--- src/rtl/dmem_arbiter_if.sv ---
`default_nettype none
// =====================================================================
// dmem_arbiter_if : requester-side and memory-side bus of dmem_arbiter
// Revision: 1.0
// =====================================================================
interface dmem_arbiter_if #(
  parameter int NUM_MASTERS = 2,
  parameter int ADDR_W      = 32,
  parameter int DATA_W      = 32
);
  logic [NUM_MASTERS-1:0]        req;
  logic [NUM_MASTERS-1:0]        lock;
  logic [NUM_MASTERS-1:0]        wen_m;
  logic [NUM_MASTERS*ADDR_W-1:0] addr_m;
  logic [NUM_MASTERS*DATA_W-1:0] wdata_m;
  logic [NUM_MASTERS-1:0]        gnt;
  logic [NUM_MASTERS-1:0]        rvalid;
  logic [DATA_W-1:0]             rdata_m;
  logic [ADDR_W-1:0]             addr_d;
  logic                          wen;
  logic [DATA_W-1:0]             wdata;
  logic [DATA_W-1:0]             rdata;

  // Arbiter side
  modport slave (
    input  req, lock, wen_m, addr_m, wdata_m, rdata,
    output gnt, rvalid, rdata_m, addr_d, wen, wdata
  );

  // Requester/memory-model side
  modport master (
    output req, lock, wen_m, addr_m, wdata_m, rdata,
    input  gnt, rvalid, rdata_m, addr_d, wen, wdata
  );
endinterface
`default_nettype wire

--- src/rtl/dmem_arbiter.sv ---
`default_nettype none
// =====================================================================
// dmem_arbiter : N-master round-robin arbiter for the data-memory port.
// Optional macro DMEM_ARB_PRIO0_EN gives master 0 absolute priority.
// Revision: 1.0
// =====================================================================
module dmem_arbiter #(
  parameter int NUM_MASTERS = 2,
  parameter int ADDR_W      = 32,
  parameter int DATA_W      = 32,
  parameter int MAX_HOLD    = 4
) (
  input  wire logic     clk,
  input  wire logic     rst_n,
  dmem_arbiter_if.slave bus
);

  localparam int c_idx_w  = (NUM_MASTERS > 1) ? $clog2(NUM_MASTERS) : 1;
  localparam int c_hold_w = $clog2(MAX_HOLD + 1);
  localparam logic [c_hold_w-1:0] c_hold_last = c_hold_w'(MAX_HOLD - 1);
  localparam logic [c_idx_w-1:0]  c_last_rst  = c_idx_w'(NUM_MASTERS - 1);

  typedef enum logic [0:0] {
    S_IDLE = 1'b0,
    S_OWN  = 1'b1
  } state_t;

  state_t               r_state;
  state_t               w_state_nxt;
  logic [c_idx_w-1:0]   r_owner;
  logic [c_idx_w-1:0]   w_owner_nxt;
  logic [c_idx_w-1:0]   r_last;
  logic [c_idx_w-1:0]   w_last_nxt;
  logic [c_hold_w-1:0]  r_hold_cnt;
  logic [c_hold_w-1:0]  w_hold_nxt;

  logic [c_idx_w-1:0]   w_sel;
  logic [c_idx_w-1:0]   w_cand;
  logic                 w_sel_found;
  logic                 w_any_req;
  logic                 w_beat;
  logic                 w_release;

  logic [ADDR_W-1:0]    w_addr_arr  [NUM_MASTERS];
  logic [DATA_W-1:0]    w_wdata_arr [NUM_MASTERS];

  generate
    for (genvar gi = 0; gi < NUM_MASTERS; gi++) begin : g_unpack
      assign w_addr_arr[gi]  = bus.addr_m[gi*ADDR_W +: ADDR_W];
      assign w_wdata_arr[gi] = bus.wdata_m[gi*DATA_W +: DATA_W];
    end
  endgenerate

  assign w_any_req = |bus.req;

  // Round-robin search beginning just after the last owner, wrapping to it.
  always_comb begin
    w_sel       = r_last;
    w_cand      = r_last;
    w_sel_found = 1'b0;
    for (int k = 1; k <= NUM_MASTERS; k++) begin
      w_cand = c_idx_w'((int'(r_last) + k) % NUM_MASTERS);
      if (!w_sel_found && bus.req[w_cand]) begin
        w_sel       = w_cand;
        w_sel_found = 1'b1;
      end
    end
`ifdef DMEM_ARB_PRIO0_EN
    if (bus.req[0]) begin
      w_sel = '0;
    end
`endif
  end

  always_comb begin
    w_state_nxt = r_state;
    w_owner_nxt = r_owner;
    w_last_nxt  = r_last;
    w_hold_nxt  = r_hold_cnt;
    w_beat      = 1'b0;
    w_release   = 1'b0;
    case (r_state)
      S_IDLE: begin
        if (w_any_req) begin
          w_state_nxt = S_OWN;
          w_owner_nxt = w_sel;
          w_last_nxt  = w_sel;
          w_hold_nxt  = '0;
        end
      end
      S_OWN: begin
        w_beat    = bus.req[r_owner];
        w_release = !w_beat || !bus.lock[r_owner] ||
                    (w_beat && (r_hold_cnt == c_hold_last));
`ifdef DMEM_ARB_PRIO0_EN
        // An urgent master 0 cuts any other owner short after this beat.
        w_release = w_release || (bus.req[0] && (r_owner != '0));
`endif
        if (w_release) begin
          w_hold_nxt = '0;
          if (w_any_req) begin
            w_owner_nxt = w_sel;
            w_last_nxt  = w_sel;
          end else begin
            w_state_nxt = S_IDLE;
          end
        end else begin
          w_hold_nxt = r_hold_cnt + 1'b1;
        end
      end
      default: begin
        w_state_nxt = S_IDLE;
      end
    endcase
  end

  always_ff @(posedge clk or negedge rst_n) begin
    if (!rst_n) begin
      r_state    <= S_IDLE;
      r_owner    <= '0;
      r_last     <= c_last_rst;
      r_hold_cnt <= '0;
    end else begin
      r_state    <= w_state_nxt;
      r_owner    <= w_owner_nxt;
      r_last     <= w_last_nxt;
      r_hold_cnt <= w_hold_nxt;
    end
  end

  always_comb begin
    bus.gnt    = '0;
    bus.rvalid = '0;
    bus.wen    = 1'b0;
    bus.addr_d = '0;
    bus.wdata  = '0;
    if (r_state == S_OWN) begin
      bus.gnt[r_owner]    = 1'b1;
      bus.rvalid[r_owner] = bus.req[r_owner] & ~bus.wen_m[r_owner];
      bus.wen             = bus.wen_m[r_owner] & bus.req[r_owner];
      bus.addr_d          = w_addr_arr[r_owner];
      bus.wdata           = w_wdata_arr[r_owner];
    end
  end

  assign bus.rdata_m = bus.rdata;

endmodule
`default_nettype wire

--- src/flat_wrapper.sv ---
// flat-port wrapper written by rule: the top's interface ports become plain ports
module dmem_arbiter_flat 
#(
  parameter int NUM_MASTERS = 2,
  parameter int ADDR_W      = 32,
  parameter int DATA_W      = 32,
  parameter int MAX_HOLD    = 4
)
  (clk, rst_n, bus_req, bus_lock, bus_wen_m, bus_addr_m, bus_wdata_m, bus_rdata, bus_gnt, bus_rvalid, bus_rdata_m, bus_addr_d, bus_wen, bus_wdata);
  dmem_arbiter_if #(.NUM_MASTERS(NUM_MASTERS), .ADDR_W(ADDR_W), .DATA_W(DATA_W)) bus_i ();
  input  wire logic clk;
  input  wire logic rst_n;
  input wire logic [$bits(bus_i.req)-1:0] bus_req;
  input wire logic [$bits(bus_i.lock)-1:0] bus_lock;
  input wire logic [$bits(bus_i.wen_m)-1:0] bus_wen_m;
  input wire logic [$bits(bus_i.addr_m)-1:0] bus_addr_m;
  input wire logic [$bits(bus_i.wdata_m)-1:0] bus_wdata_m;
  input wire logic [$bits(bus_i.rdata)-1:0] bus_rdata;
  output wire logic [$bits(bus_i.gnt)-1:0] bus_gnt;
  output wire logic [$bits(bus_i.rvalid)-1:0] bus_rvalid;
  output wire logic [$bits(bus_i.rdata_m)-1:0] bus_rdata_m;
  output wire logic [$bits(bus_i.addr_d)-1:0] bus_addr_d;
  output wire logic [$bits(bus_i.wen)-1:0] bus_wen;
  output wire logic [$bits(bus_i.wdata)-1:0] bus_wdata;
  assign bus_i.req = bus_req;
  assign bus_i.lock = bus_lock;
  assign bus_i.wen_m = bus_wen_m;
  assign bus_i.addr_m = bus_addr_m;
  assign bus_i.wdata_m = bus_wdata_m;
  assign bus_i.rdata = bus_rdata;
  assign bus_gnt = bus_i.gnt;
  assign bus_rvalid = bus_i.rvalid;
  assign bus_rdata_m = bus_i.rdata_m;
  assign bus_addr_d = bus_i.addr_d;
  assign bus_wen = bus_i.wen;
  assign bus_wdata = bus_i.wdata;
  dmem_arbiter #(.NUM_MASTERS(NUM_MASTERS), .ADDR_W(ADDR_W), .DATA_W(DATA_W), .MAX_HOLD(MAX_HOLD)) u_core (.clk(clk), .rst_n(rst_n), .bus(bus_i));
endmodule
--- config.mk ---
export PLATFORM = asap7
export DESIGN_NAME = dmem_arbiter_flat
export DESIGN_NICKNAME = d
export VERILOG_FILES = /design/src/rtl/dmem_arbiter_if.sv /design/src/rtl/dmem_arbiter.sv /design/src/flat_wrapper.sv
export SDC_FILE = /design/constraint.sdc
export NUM_CORES = 1
export LEC_CHECK = 0
export BUFFER_PORTS_ARGS = -buffer_cell BUFx2_ASAP7_75t_R
export CAP_MARGIN = 5
export CORE_MARGIN = 1.2
export CORE_UTILIZATION = 25
export CORNER = WC
export DETAILED_ROUTE_END_ITERATION = 10
export GPL_ROUTABILITY_DRIVEN = 0
export PLACE_DENSITY_LB_ADDON = 0.2
export SYNTH_ARGS = -nofsm -noshare
export SYNTH_HDL_FRONTEND = slang
export SYNTH_SLANG_ARGS = --single-unit
--- constraint.sdc ---
# times in ps, capacitances in fF
create_clock -name clk -period 1230 [get_ports clk]
set_clock_uncertainty 15 [all_clocks]
set_input_delay 307.5 -clock clk [delete_from_list [all_inputs] [get_ports clk]]
set_output_delay 307.5 -clock clk [all_outputs]
set_load 3 [all_outputs]
==> flow_metrics.env, run 1 <==
export IMPL_status="finished clean"
export IMPL_insertedDiodeCount=0
export IMPL_p_per_area_nw_per_um2=1930
export IMPL_yosysTopAreaCell="AND2x2"
export IMPL_fmax_mhz=1220
export IMPL_cp_required_ps=908
export IMPL_netlist_area_leader_share=0.429
export IMPL_synth_cells=295
export IMPL_first_pass_iters=4
export IMPL_postCtsHoldBufs=0
export IMPL_drc_errors=0
export IMPL_synth_most_common_cell="AND2x2"
export IMPL_start_util=0.255
export IMPL_period_share=0.668
export IMPL_setup_violations=0
export IMPL_first_iter_violations=59
export IMPL_fin_ws_ps=408
export IMPL_worstSetupEndpointType="output pin"
export IMPL_p_leak_nw=501
export IMPL_core_area_um2=106
export IMPL_slew_headroom=0.235
export IMPL_grt_pass1_wl_um=1430
export IMPL_ys_types=23
export IMPL_synthToLayoutAreaGrowth_pct=50.2
export IMPL_synthFlopType="DFFASRHQNx1"
export IMPL_worstMarginPinSlew_ps=245
export IMPL_seq_power_share=0.069
export IMPL_switchingPower_uw=34.0
export IMPL_peakVddDrop_uv=581
export IMPL_cp_arrival_ps=499
export IMPL_die_w_um=12.8
export IMPL_yosys_top_cells_count="133 x AND2x2, 67 x AO21x1, 43 x BUFx2"
export IMPL_routedWlPerCell_um=1.80
export IMPL_clk_latency_ps=53
export IMPL_cts_buffer_depth=2
export IMPL_cts_tree="built"
export IMPL_path_class="flop to output pin"
export IMPL_seq_area_frac_synth=0.0838
export IMPL_vias_per_cell=5.69
export IMPL_final_cell_area_um2=40.8
export IMPL_maxSlewViolCount=0
export IMPL_synthesis_area_um2=27.1
export IMPL_ys_warn_count=1
export IMPL_drv_cap=0
export IMPL_crit_path_max_fanout=39
export IMPL_nNetsFinal=625
export IMPL_place_area_um2=40.5
export IMPL_netSwitchingFraction=0.432
export IMPL_h_tree_depth=1
export IMPL_postLayoutCoreUtil=0.383
export IMPL_ys_ff_latch=6
export IMPL_cts_setup_buffers=0
export IMPL_finalSetupTns_ps=0
export IMPL_rsz0062_at_grt="no"
export IMPL_finalPower_uw=78.6
export IMPL_antenna_left=0
export IMPL_p_clk_frac=0.044
export IMPL_place_ws_ps=416
export IMPL_die_area_um2=164
export IMPL_grt_overflow_total=0
export IMPL_grt_usage=0.0661
export IMPL_worstSetupStartpointType="flop"
export IMPL_p_int_uw=44.1
export IMPL_hp_class="flop to flop"
export IMPL_grt_max_degree=70
export IMPL_io_pins=269
export IMPL_fin_crit_ps=822
export IMPL_synthArstFlopShare=1.00
export IMPL_cts_resized=0
export IMPL_fillers=591
export IMPL_clockRootBuffer="BUFx2"
export IMPL_hold_viol_final=0
export IMPL_port_buffers=204
export IMPL_ys_top_cells_by_area="AND2x2 43%, AO21x1 22%, BUFx2 12%"
export IMPL_clkTransAtPathRegs_ps=18
export IMPL_grt_pass1_vias=2960
export IMPL_numClockSinks=6
export IMPL_num_rows=38
export IMPL_numCtsBuffers=3
export IMPL_p_comb_frac=0.887
export IMPL_drive_above_1_share=0.767
export IMPL_num_vias=3024
export IMPL_syn_avg_cell_area_um2=0.0920
export IMPL_drt_wl_total_um=955
export IMPL_detailed_place_hpwl_um=803
export IMPL_die_y_um=12.8
[metal layers]
metal  GRT usage  vias to the layer above  wire, µm
M4        0.0305                      159       117
M7             0                        -         0
M2         0.140                     1348       335
M5        0.0429                       22       122
M1             -                     1234         -
M6       0.00916                        0        12
M3         0.110                      261       367
[cell usage in the layout (no fill, tap or decap), types with 2 or more instances in the layout]
cell type and n:
OR2x2 2, AOI21x1 3, OR4x1 2, TIEHIx1 6, INVx1 6, AND5x1 3, NOR2x1 2, AND3x1 3
BUFx2 208, AO21x1 67, AND2x2 133, OR3x1 3, DFFASRHQNx1 6
[critical path: stages, from the launching register on]
cell and delay (ps):
DFFASRHQNx1 125, INVx2 104, BUFx2 123, AND2x2 51, BUFx2 37
[cell type report]
cell class                 count  area (µm²)  share of cell area
multi-input combinational    226        20.4               0.499
timing repair buffer         206        15.0               0.369
inverter                       8       0.394             0.00966
sequential                     6        2.27              0.0558
tap                           76        2.22              0.0544
clock buffer                   3       0.219             0.00537
tie                            6       0.262             0.00644
[state kept, by name (all words and copies together) (netlist names)]
register,count
u_core.r_last,1
u_core.r_owner,1
u_core.r_state,1
u_core.r_hold_cnt,3
[logic make-up (layout without fill, tap and decap cells)]
group | after synthesis | in the layout | share of synthesized area
other | 1 | 6 | 0.00161
DFF | 6 | 6 | 0.0838
AOI/OAI and AO/OA | 74 | 74 | 0.251
buffers and inverters | 62 | 217 | 0.164
and+or+nand+nor | 152 | 152 | 0.499
[power groups by stage]
stage / combinational [mW] / sequential, mW / clock, mW
floorplan: 0.0550 / 0.00549 / 0
global placement: 0.0706 / 0.00547 / 0
detailed placement: 0.0706 / 0.00548 / 0
CTS: 0.0707 / 0.00542 / 0.00353
global route: 0.0735 / 0.00547 / 0.00382
finish: 0.0698 / 0.00539 / 0.00348
[path summary, 6_finish.rpt]
| kind | start | end | slack (ps) | depth (start not counted) |
|---|---|---|---|---|
| setup / recovery | u_core.r_state | bus_addr_d[31] | 408 | 4 |
| hold / removal | u_core.r_hold_cnt[2] | u_core.r_hold_cnt[2] | 74 | 1 |
| setup reg to reg | u_core.r_owner | u_core.r_hold_cnt[1] | 757 | 5 |
| hold reg to reg | u_core.r_hold_cnt[2] | u_core.r_hold_cnt[2] | 74 | 1 |
| max in group asynchronous | rst_n | u_core.r_last | 930 | 1 |
| min in group asynchronous | rst_n | u_core.r_hold_cnt[1] | 236 | 1 |
[metrics by stage]
stage | instances | hold WS (ps)
2_1_floorplan | 300 | 70.7
3_3_place_gp | 528 | 74.5
3_5_place_dp | 528 | 74.9
4_1_cts | 531 | 74.6
5_1_grt | 531 | 77.9
6_report | 531 | 73.9
(Power assumes the default switching activity.)
==> run 2, diff against run 1 <==
--- a/config.mk
+++ b/config.mk
@@ -5,6 +5,7 @@
 export SDC_FILE = /design/constraint.sdc
 export NUM_CORES = 1
 export LEC_CHECK = 0
+export ABC_AREA = 1
 export BUFFER_PORTS_ARGS = -buffer_cell BUFx2_ASAP7_75t_R
 export CAP_MARGIN = 5
 export CORE_MARGIN = 1.2
==> constraint.sdc (replaced) <==
# times in ps, capacitances in fF
create_clock -name clk -period 695 [get_ports clk]
set_clock_uncertainty 15 [all_clocks]
set_input_delay 173.75 -clock clk [delete_from_list [all_inputs] [get_ports clk]]
set_output_delay 173.75 -clock clk [all_outputs]
set_load 3 [all_outputs]
==> run 2 against run 1 <==
Effect of this change:
- register-to-register slack got worse by 430 ps
- power up 33%
- sequential power up 120%
- worst setup slack got worse by 380 ps
- global-route usage rose by 1.2 points
- design area shrank 20%
- flip-flop and latch count unchanged
- utilization up 4.9 points
- sequential share of layout area increased by 1.4 points
- critical endpoint is now bus_addr_d[4]
- largest cell class is now non-clock buffers
==> flow_metrics.env, run 2 <==
export IMPL_ys_warn_count=1
export IMPL_die_w_um=11.2
export IMPL_drt_wl_total_um=900
export IMPL_cts_setup_buffers=0
export IMPL_final_common_cell="BUFx2"
export IMPL_wl_m2_um=290
export IMPL_cp_num_buf_inv=2
export IMPL_cp_arrival_ps=474
export IMPL_slowest_stage="DFFASRHQNx1"
export IMPL_ys_ff_latch=6
export IMPL_cts_tree="built"
export IMPL_p_per_area_nw_per_um2=3210
export IMPL_die_y_um=11.2
export IMPL_insertedDiodeCount=0
export IMPL_grt_overflow_total=0
export IMPL_maxSlewViolCount=0
export IMPL_cts_buffer_depth=2
export IMPL_p_leak_nw=353
export IMPL_seq_area_frac_synth=0.116
export IMPL_worstSetupStartpointType="flop"
export IMPL_ys_types=22
export IMPL_netlist_area_leader_share=0.284
export IMPL_crit_chain="NOR2x2 > BUFx3 > AO22x1 > BUFx2"
export IMPL_worstMarginPinSlew_ps=231
export IMPL_slew_headroom=0.277
export IMPL_grt_pass1_vias=2266
export IMPL_clk_latency_ps=53
export IMPL_postCtsHoldBufs=0
export IMPL_h_tree_depth=1
export IMPL_synthArstFlopShare=1.00
export IMPL_io_pins=269
export IMPL_hp_class="flop to flop"
export IMPL_yosys_top_cells_count="38 x AO22x2, 37 x BUFx2, 26 x AO22x1"
export IMPL_first_pass_iters=3
export IMPL_grt_pass1_wl_um=1250
export IMPL_synthFlopType="DFFASRHQNx1"
export IMPL_wl_m3_um=324
export IMPL_port_buffers=204
export IMPL_finalSetupTns_ps=0
export IMPL_worstSetupEndpointType="output pin"
export IMPL_drive_above_1_share=0.797
export IMPL_grt_max_degree=67
export IMPL_setup_violations=0
export IMPL_largest_reg_flops=3
export IMPL_dr_wl_m4_um=150
export IMPL_clockRootBuffer="BUFx2"
export IMPL_num_rows=32
export IMPL_final_cell_mix="207 x BUFx2, 38 x AO22x2, 26 x AO22x1"
export IMPL_cp_required_ps=506
export IMPL_fin_crit_ps=663
export IMPL_synth_most_common_cell="AO22x2"
export IMPL_routedWlPerCell_um=2.31
export IMPL_worst_hold_slack_ps=64.9
export IMPL_place_ws_ps=105
export IMPL_status="finished clean"
export IMPL_finalPower_uw=105
export IMPL_fin_ws_ps=32.3
export IMPL_core_area_um2=75.6
export IMPL_regMostFlops="u_core.r_hold_cnt"
export IMPL_slowest_delay_ps=152
export IMPL_critical_path_top_delay_family="flip-flops"
export IMPL_synthesis_area_um2=19.5
export IMPL_grt_usage=0.0777
export IMPL_ys_top_cells_by_area="AO22x2 28%, AO22x1 17%, BUFx2 14%"
export IMPL_yosysTopAreaCell="AO22x2"
export IMPL_synth_cells=159
export IMPL_rsz0062_at_grt="no"
export IMPL_hold_viol_final=0
export IMPL_num_vias=2352
export IMPL_die_area_um2=126
export IMPL_period_share=0.954
export IMPL_drc_errors=0
export IMPL_peakVddDrop_uv=609
export IMPL_nNetsFinal=495
export IMPL_synthToLayoutAreaGrowth_pct=67.1
export IMPL_clkTransAtPathRegs_ps=18
export IMPL_antenna_left=0
export IMPL_vias_per_cell=6.05
export IMPL_first_iter_violations=45
export IMPL_numClockSinks=6
export IMPL_detailed_place_hpwl_um=794
export IMPL_crit_path_max_fanout=66
export IMPL_start_util=0.258
export IMPL_numCtsBuffers=3
export IMPL_path_class="flop to output pin"
export IMPL_ff2ff_setup_slack_ps=327
export IMPL_drv_cap=0
export IMPL_fmax_mhz=1510
export IMPL_cts_resized=0
export IMPL_syn_avg_cell_area_um2=0.123
[run 2: cell types whose count changed after synthesis, sizes merged, moves of 3 or more]
cell and change:
AND3 -3, BUF -6, AO21 -66, OR3 -3
NAND2 +9, AND2 -129, OAI21 +5, AO22 +64
AND5 -3
[run 2: layout make-up]
cell class / count / area, µm²
flip-flops and latches: 6 / 2.27
tie cells: 6 / 0.262
inverters: 6 / 0.379
repair buffers: 206 / 15.1
multi-input cells: 98 / 12.5
fillers: 389 / 42.9
clock buffers: 3 / 0.219
well taps: 64 / 1.87
[run 2: path summary, 6_finish.rpt]
check	depth (start not counted)	start	endpoint
min reg2reg	1	u_core.r_last	u_core.r_last
max reg2reg	5	u_core.r_owner	u_core.r_owner
max in group asynchronous	1	rst_n	u_core.r_last
max	4	u_core.r_owner	bus_addr_d[4]
min in group asynchronous	1	rst_n	u_core.r_last
min	1	u_core.r_last	u_core.r_last
[run 2: stage by stage]
| stage | instances | utilization | instance area, µm² |
|---|---|---|---|
| 2_1_floorplan | 164 | - | 19.8 |
| 3_3_place_gp | 386 | 0.429 | 32.4 |
| 3_5_place_dp | 386 | 0.429 | 32.4 |
| 4_1_cts | 389 | 0.432 | 32.6 |
| 5_1_grt | 389 | 0.432 | 32.6 |
| 6_report | 389 | 0.432 | 32.6 |
[run 2: power by group]
group          total (mW)  internal, mW  switching (mW)
Clock             0.00608       0.00339         0.00268
Sequential         0.0119       0.00857         0.00331
Combinational      0.0867        0.0417          0.0446
Total               0.105        0.0537          0.0506
[run 2: per-layer routing]
layer	share of wire	global-route usage	up-vias
M2	0.32	0.156	1070
M3	0.36	0.126	231
M5	0.14	0.0552	30
M6	0.012	0.0122	0
M7	0	0	-
M4	0.17	0.0424	131
M1	-	-	890
[run 2: kinds of logic (layout without fill, tap and decap cells)]
logic type,Yosys count,after routing,share of synthesized area
AND/OR/NAND/NOR,20,20,0.0985
XOR/XNOR,1,1,0.00821
AO/OA/AOI/OAI,77,77,0.535
other,1,6,0.00224
flip-flops,6,6,0.116
buffers and inverters,54,215,0.240
==> run 3, diff against run 2 <==
--- a/config.mk
+++ b/config.mk
@@ -13,6 +13,7 @@
 export CORNER = WC
 export DETAILED_ROUTE_END_ITERATION = 10
 export GPL_ROUTABILITY_DRIVEN = 0
+export MAX_ROUTING_LAYER = M5
 export PLACE_DENSITY_LB_ADDON = 0.2
 export SYNTH_ARGS = -nofsm -noshare
 export SYNTH_HDL_FRONTEND = slang
==> run 3 against run 2 <==
Effect of this change:
- design area barely moved
- fmax rose by 0.36%
- combinational power barely moved
- largest cell class unchanged
- highest routed layer is now M5
==> flow_metrics.env, run 3 (synthesis results as in run 2) <==
export IMPL_vias_per_cell=6.06
export IMPL_p_leak_nw=353
export IMPL_postLayoutCoreUtil=0.432
export IMPL_reg2reg_to="u_core.r_owner"
export IMPL_largest_reg_flops=3
export IMPL_worstSetupEndpointType="output pin"
export IMPL_fin_crit_ps=660
export IMPL_multi_input_area_um2=12.5
export IMPL_worstSetupStartpointType="flop"
export IMPL_maxSlewViolCount=0
export IMPL_drv_cap=0
export IMPL_seqCellArea_um2=2.27
export IMPL_start_util=0.258
export IMPL_worstMarginPinSlew_ps=228
export IMPL_period_share=0.950
export IMPL_cp_required_ps=506
export IMPL_num_rows=32
export IMPL_drc_errors=0
export IMPL_die_area_um2=126
export IMPL_slowest_stage="DFFASRHQNx1"
export IMPL_rr_worst_depth=5
export IMPL_cts_resized=0
export IMPL_numCtsBuffers=3
export IMPL_drive_above_1_share=0.798
export IMPL_io_pins=269
export IMPL_grt_usage=0.101
export IMPL_regMostFlops="u_core.r_hold_cnt"
export IMPL_clk_latency_ps=52
export IMPL_critical_path_top_delay_family="flip-flops"
export IMPL_synthToLayoutAreaGrowth_pct=67.2
export IMPL_fmax_mhz=1510
export IMPL_cts_setup_buffers=0
export IMPL_fin_cells=390
export IMPL_ff2ff_setup_slack_ps=327
export IMPL_first_pass_iters=2
export IMPL_die_y_um=11.2
export IMPL_clkTransAtPathRegs_ps=18
export IMPL_finalSetupTns_ps=0
export IMPL_cp_num_cells=4
export IMPL_grt_max_degree=67
export IMPL_grt_pass1_wl_um=1260
export IMPL_grt_overflow_total=0
export IMPL_routedWlPerCell_um=2.28
export IMPL_fillers=391
export IMPL_final_cell_mix="208 x BUFx2, 38 x AO22x2, 26 x AO22x1"
export IMPL_insertedDiodeCount=0
export IMPL_postCtsHoldBufs=0
export IMPL_crit_path_max_fanout=66
export IMPL_die_w_um=11.2
export IMPL_drt_wl_total_um=890
export IMPL_peakVddDrop_uv=625
export IMPL_cp_arrival_ps=472
export IMPL_critPathLaunch="u_core.r_owner"
export IMPL_cp_num_buf_inv=2
export IMPL_grt_pass1_vias=2233
export IMPL_slew_headroom=0.287
export IMPL_numClockSinks=6
export IMPL_final_common_cell="BUFx2"
export IMPL_timing_rr_start="u_core.r_owner"
export IMPL_status="finished clean"
export IMPL_path_class="flop to output pin"
export IMPL_slowest_delay_ps=151
export IMPL_nNetsFinal=496
export IMPL_setup_violations=0
export IMPL_crit_chain="NOR2x2 > BUFx3 > AO22x1 > BUFx2"
export IMPL_dp_cells=387
export IMPL_port_buffers=204
export IMPL_clockRootBuffer="BUFx2"
export IMPL_first_iter_violations=43
export IMPL_h_tree_depth=1
export IMPL_antenna_left=0
export IMPL_core_area_um2=75.6
export IMPL_num_vias=2362
export IMPL_cp_endpoint="bus_addr_d[10]"
export IMPL_p_per_area_nw_per_um2=3200
export IMPL_detailed_place_hpwl_um=787
export IMPL_hp_class="flop to flop"
export IMPL_hold_viol_final=0
export IMPL_cts_buffer_depth=2
export IMPL_rsz0062_at_grt="no"
export IMPL_finalPower_uw=105
export IMPL_cts_tree="built"
## run 3: changes by cell type in the layout (fill, tap and decap cells not counted)
cell	change
BUFx6f	-1
BUFx2	+1
BUFx3	+1
## run 3: worst min-delay path by stage
stage	from	to	cells after the start
global placement	u_core.r_last	u_core.r_last	1
detailed placement	u_core.r_last	u_core.r_last	1
finish	u_core.r_last	u_core.r_last	1
CTS	u_core.r_last	u_core.r_last	1
floorplan	u_core.r_last	u_core.r_last	1
global route	u_core.r_last	u_core.r_last	1
## run 3: metrics by stage
| stage | worst slack, ps | cell area (µm²) | hold slack, ps |
|---|---|---|---|
| 2_1_floorplan | 207 | 19.8 | 62.9 |
| 3_3_place_gp | 105 | 32.4 | 66.2 |
| 3_5_place_dp | 108 | 32.4 | 66.6 |
| 4_1_cts | 47.6 | 32.7 | 66.3 |
| 5_1_grt | 14.8 | 32.7 | 70.0 |
| 6_report | 34.6 | 32.7 | 64.9 |
## run 3: worst register-to-register path, stage by stage (launching register included)
cell and delay [ps]:
DFFASRHQNx1 151, NAND2x1 62, AOI21x1 46, INVx2 20
OAI21x1 23, OAI21x1 16
## run 3: final cells by class
class | count | share of cell area
clock buffer | 3 | 0.00670
inverter | 6 | 0.0116
multi-input combinational | 98 | 0.384
sequential | 6 | 0.0696
tap | 64 | 0.0571
tie | 6 | 0.00804
timing repair buffer | 207 | 0.463
## run 3: routing by layer
metal,vias to the layer above,global-route usage,wire length (µm)
M2,1073,0.153,279
M3,234,0.127,321
M4,163,0.0514,167
M7,-,-,0
M6,0,-,0
M5,0,0.0556,122
M1,892,-,-
## run 3: power by group
part	internal, mW	switching, mW
clock	0.00339	0.00265
sequential	0.00857	0.00325
combinational	0.0417	0.0446
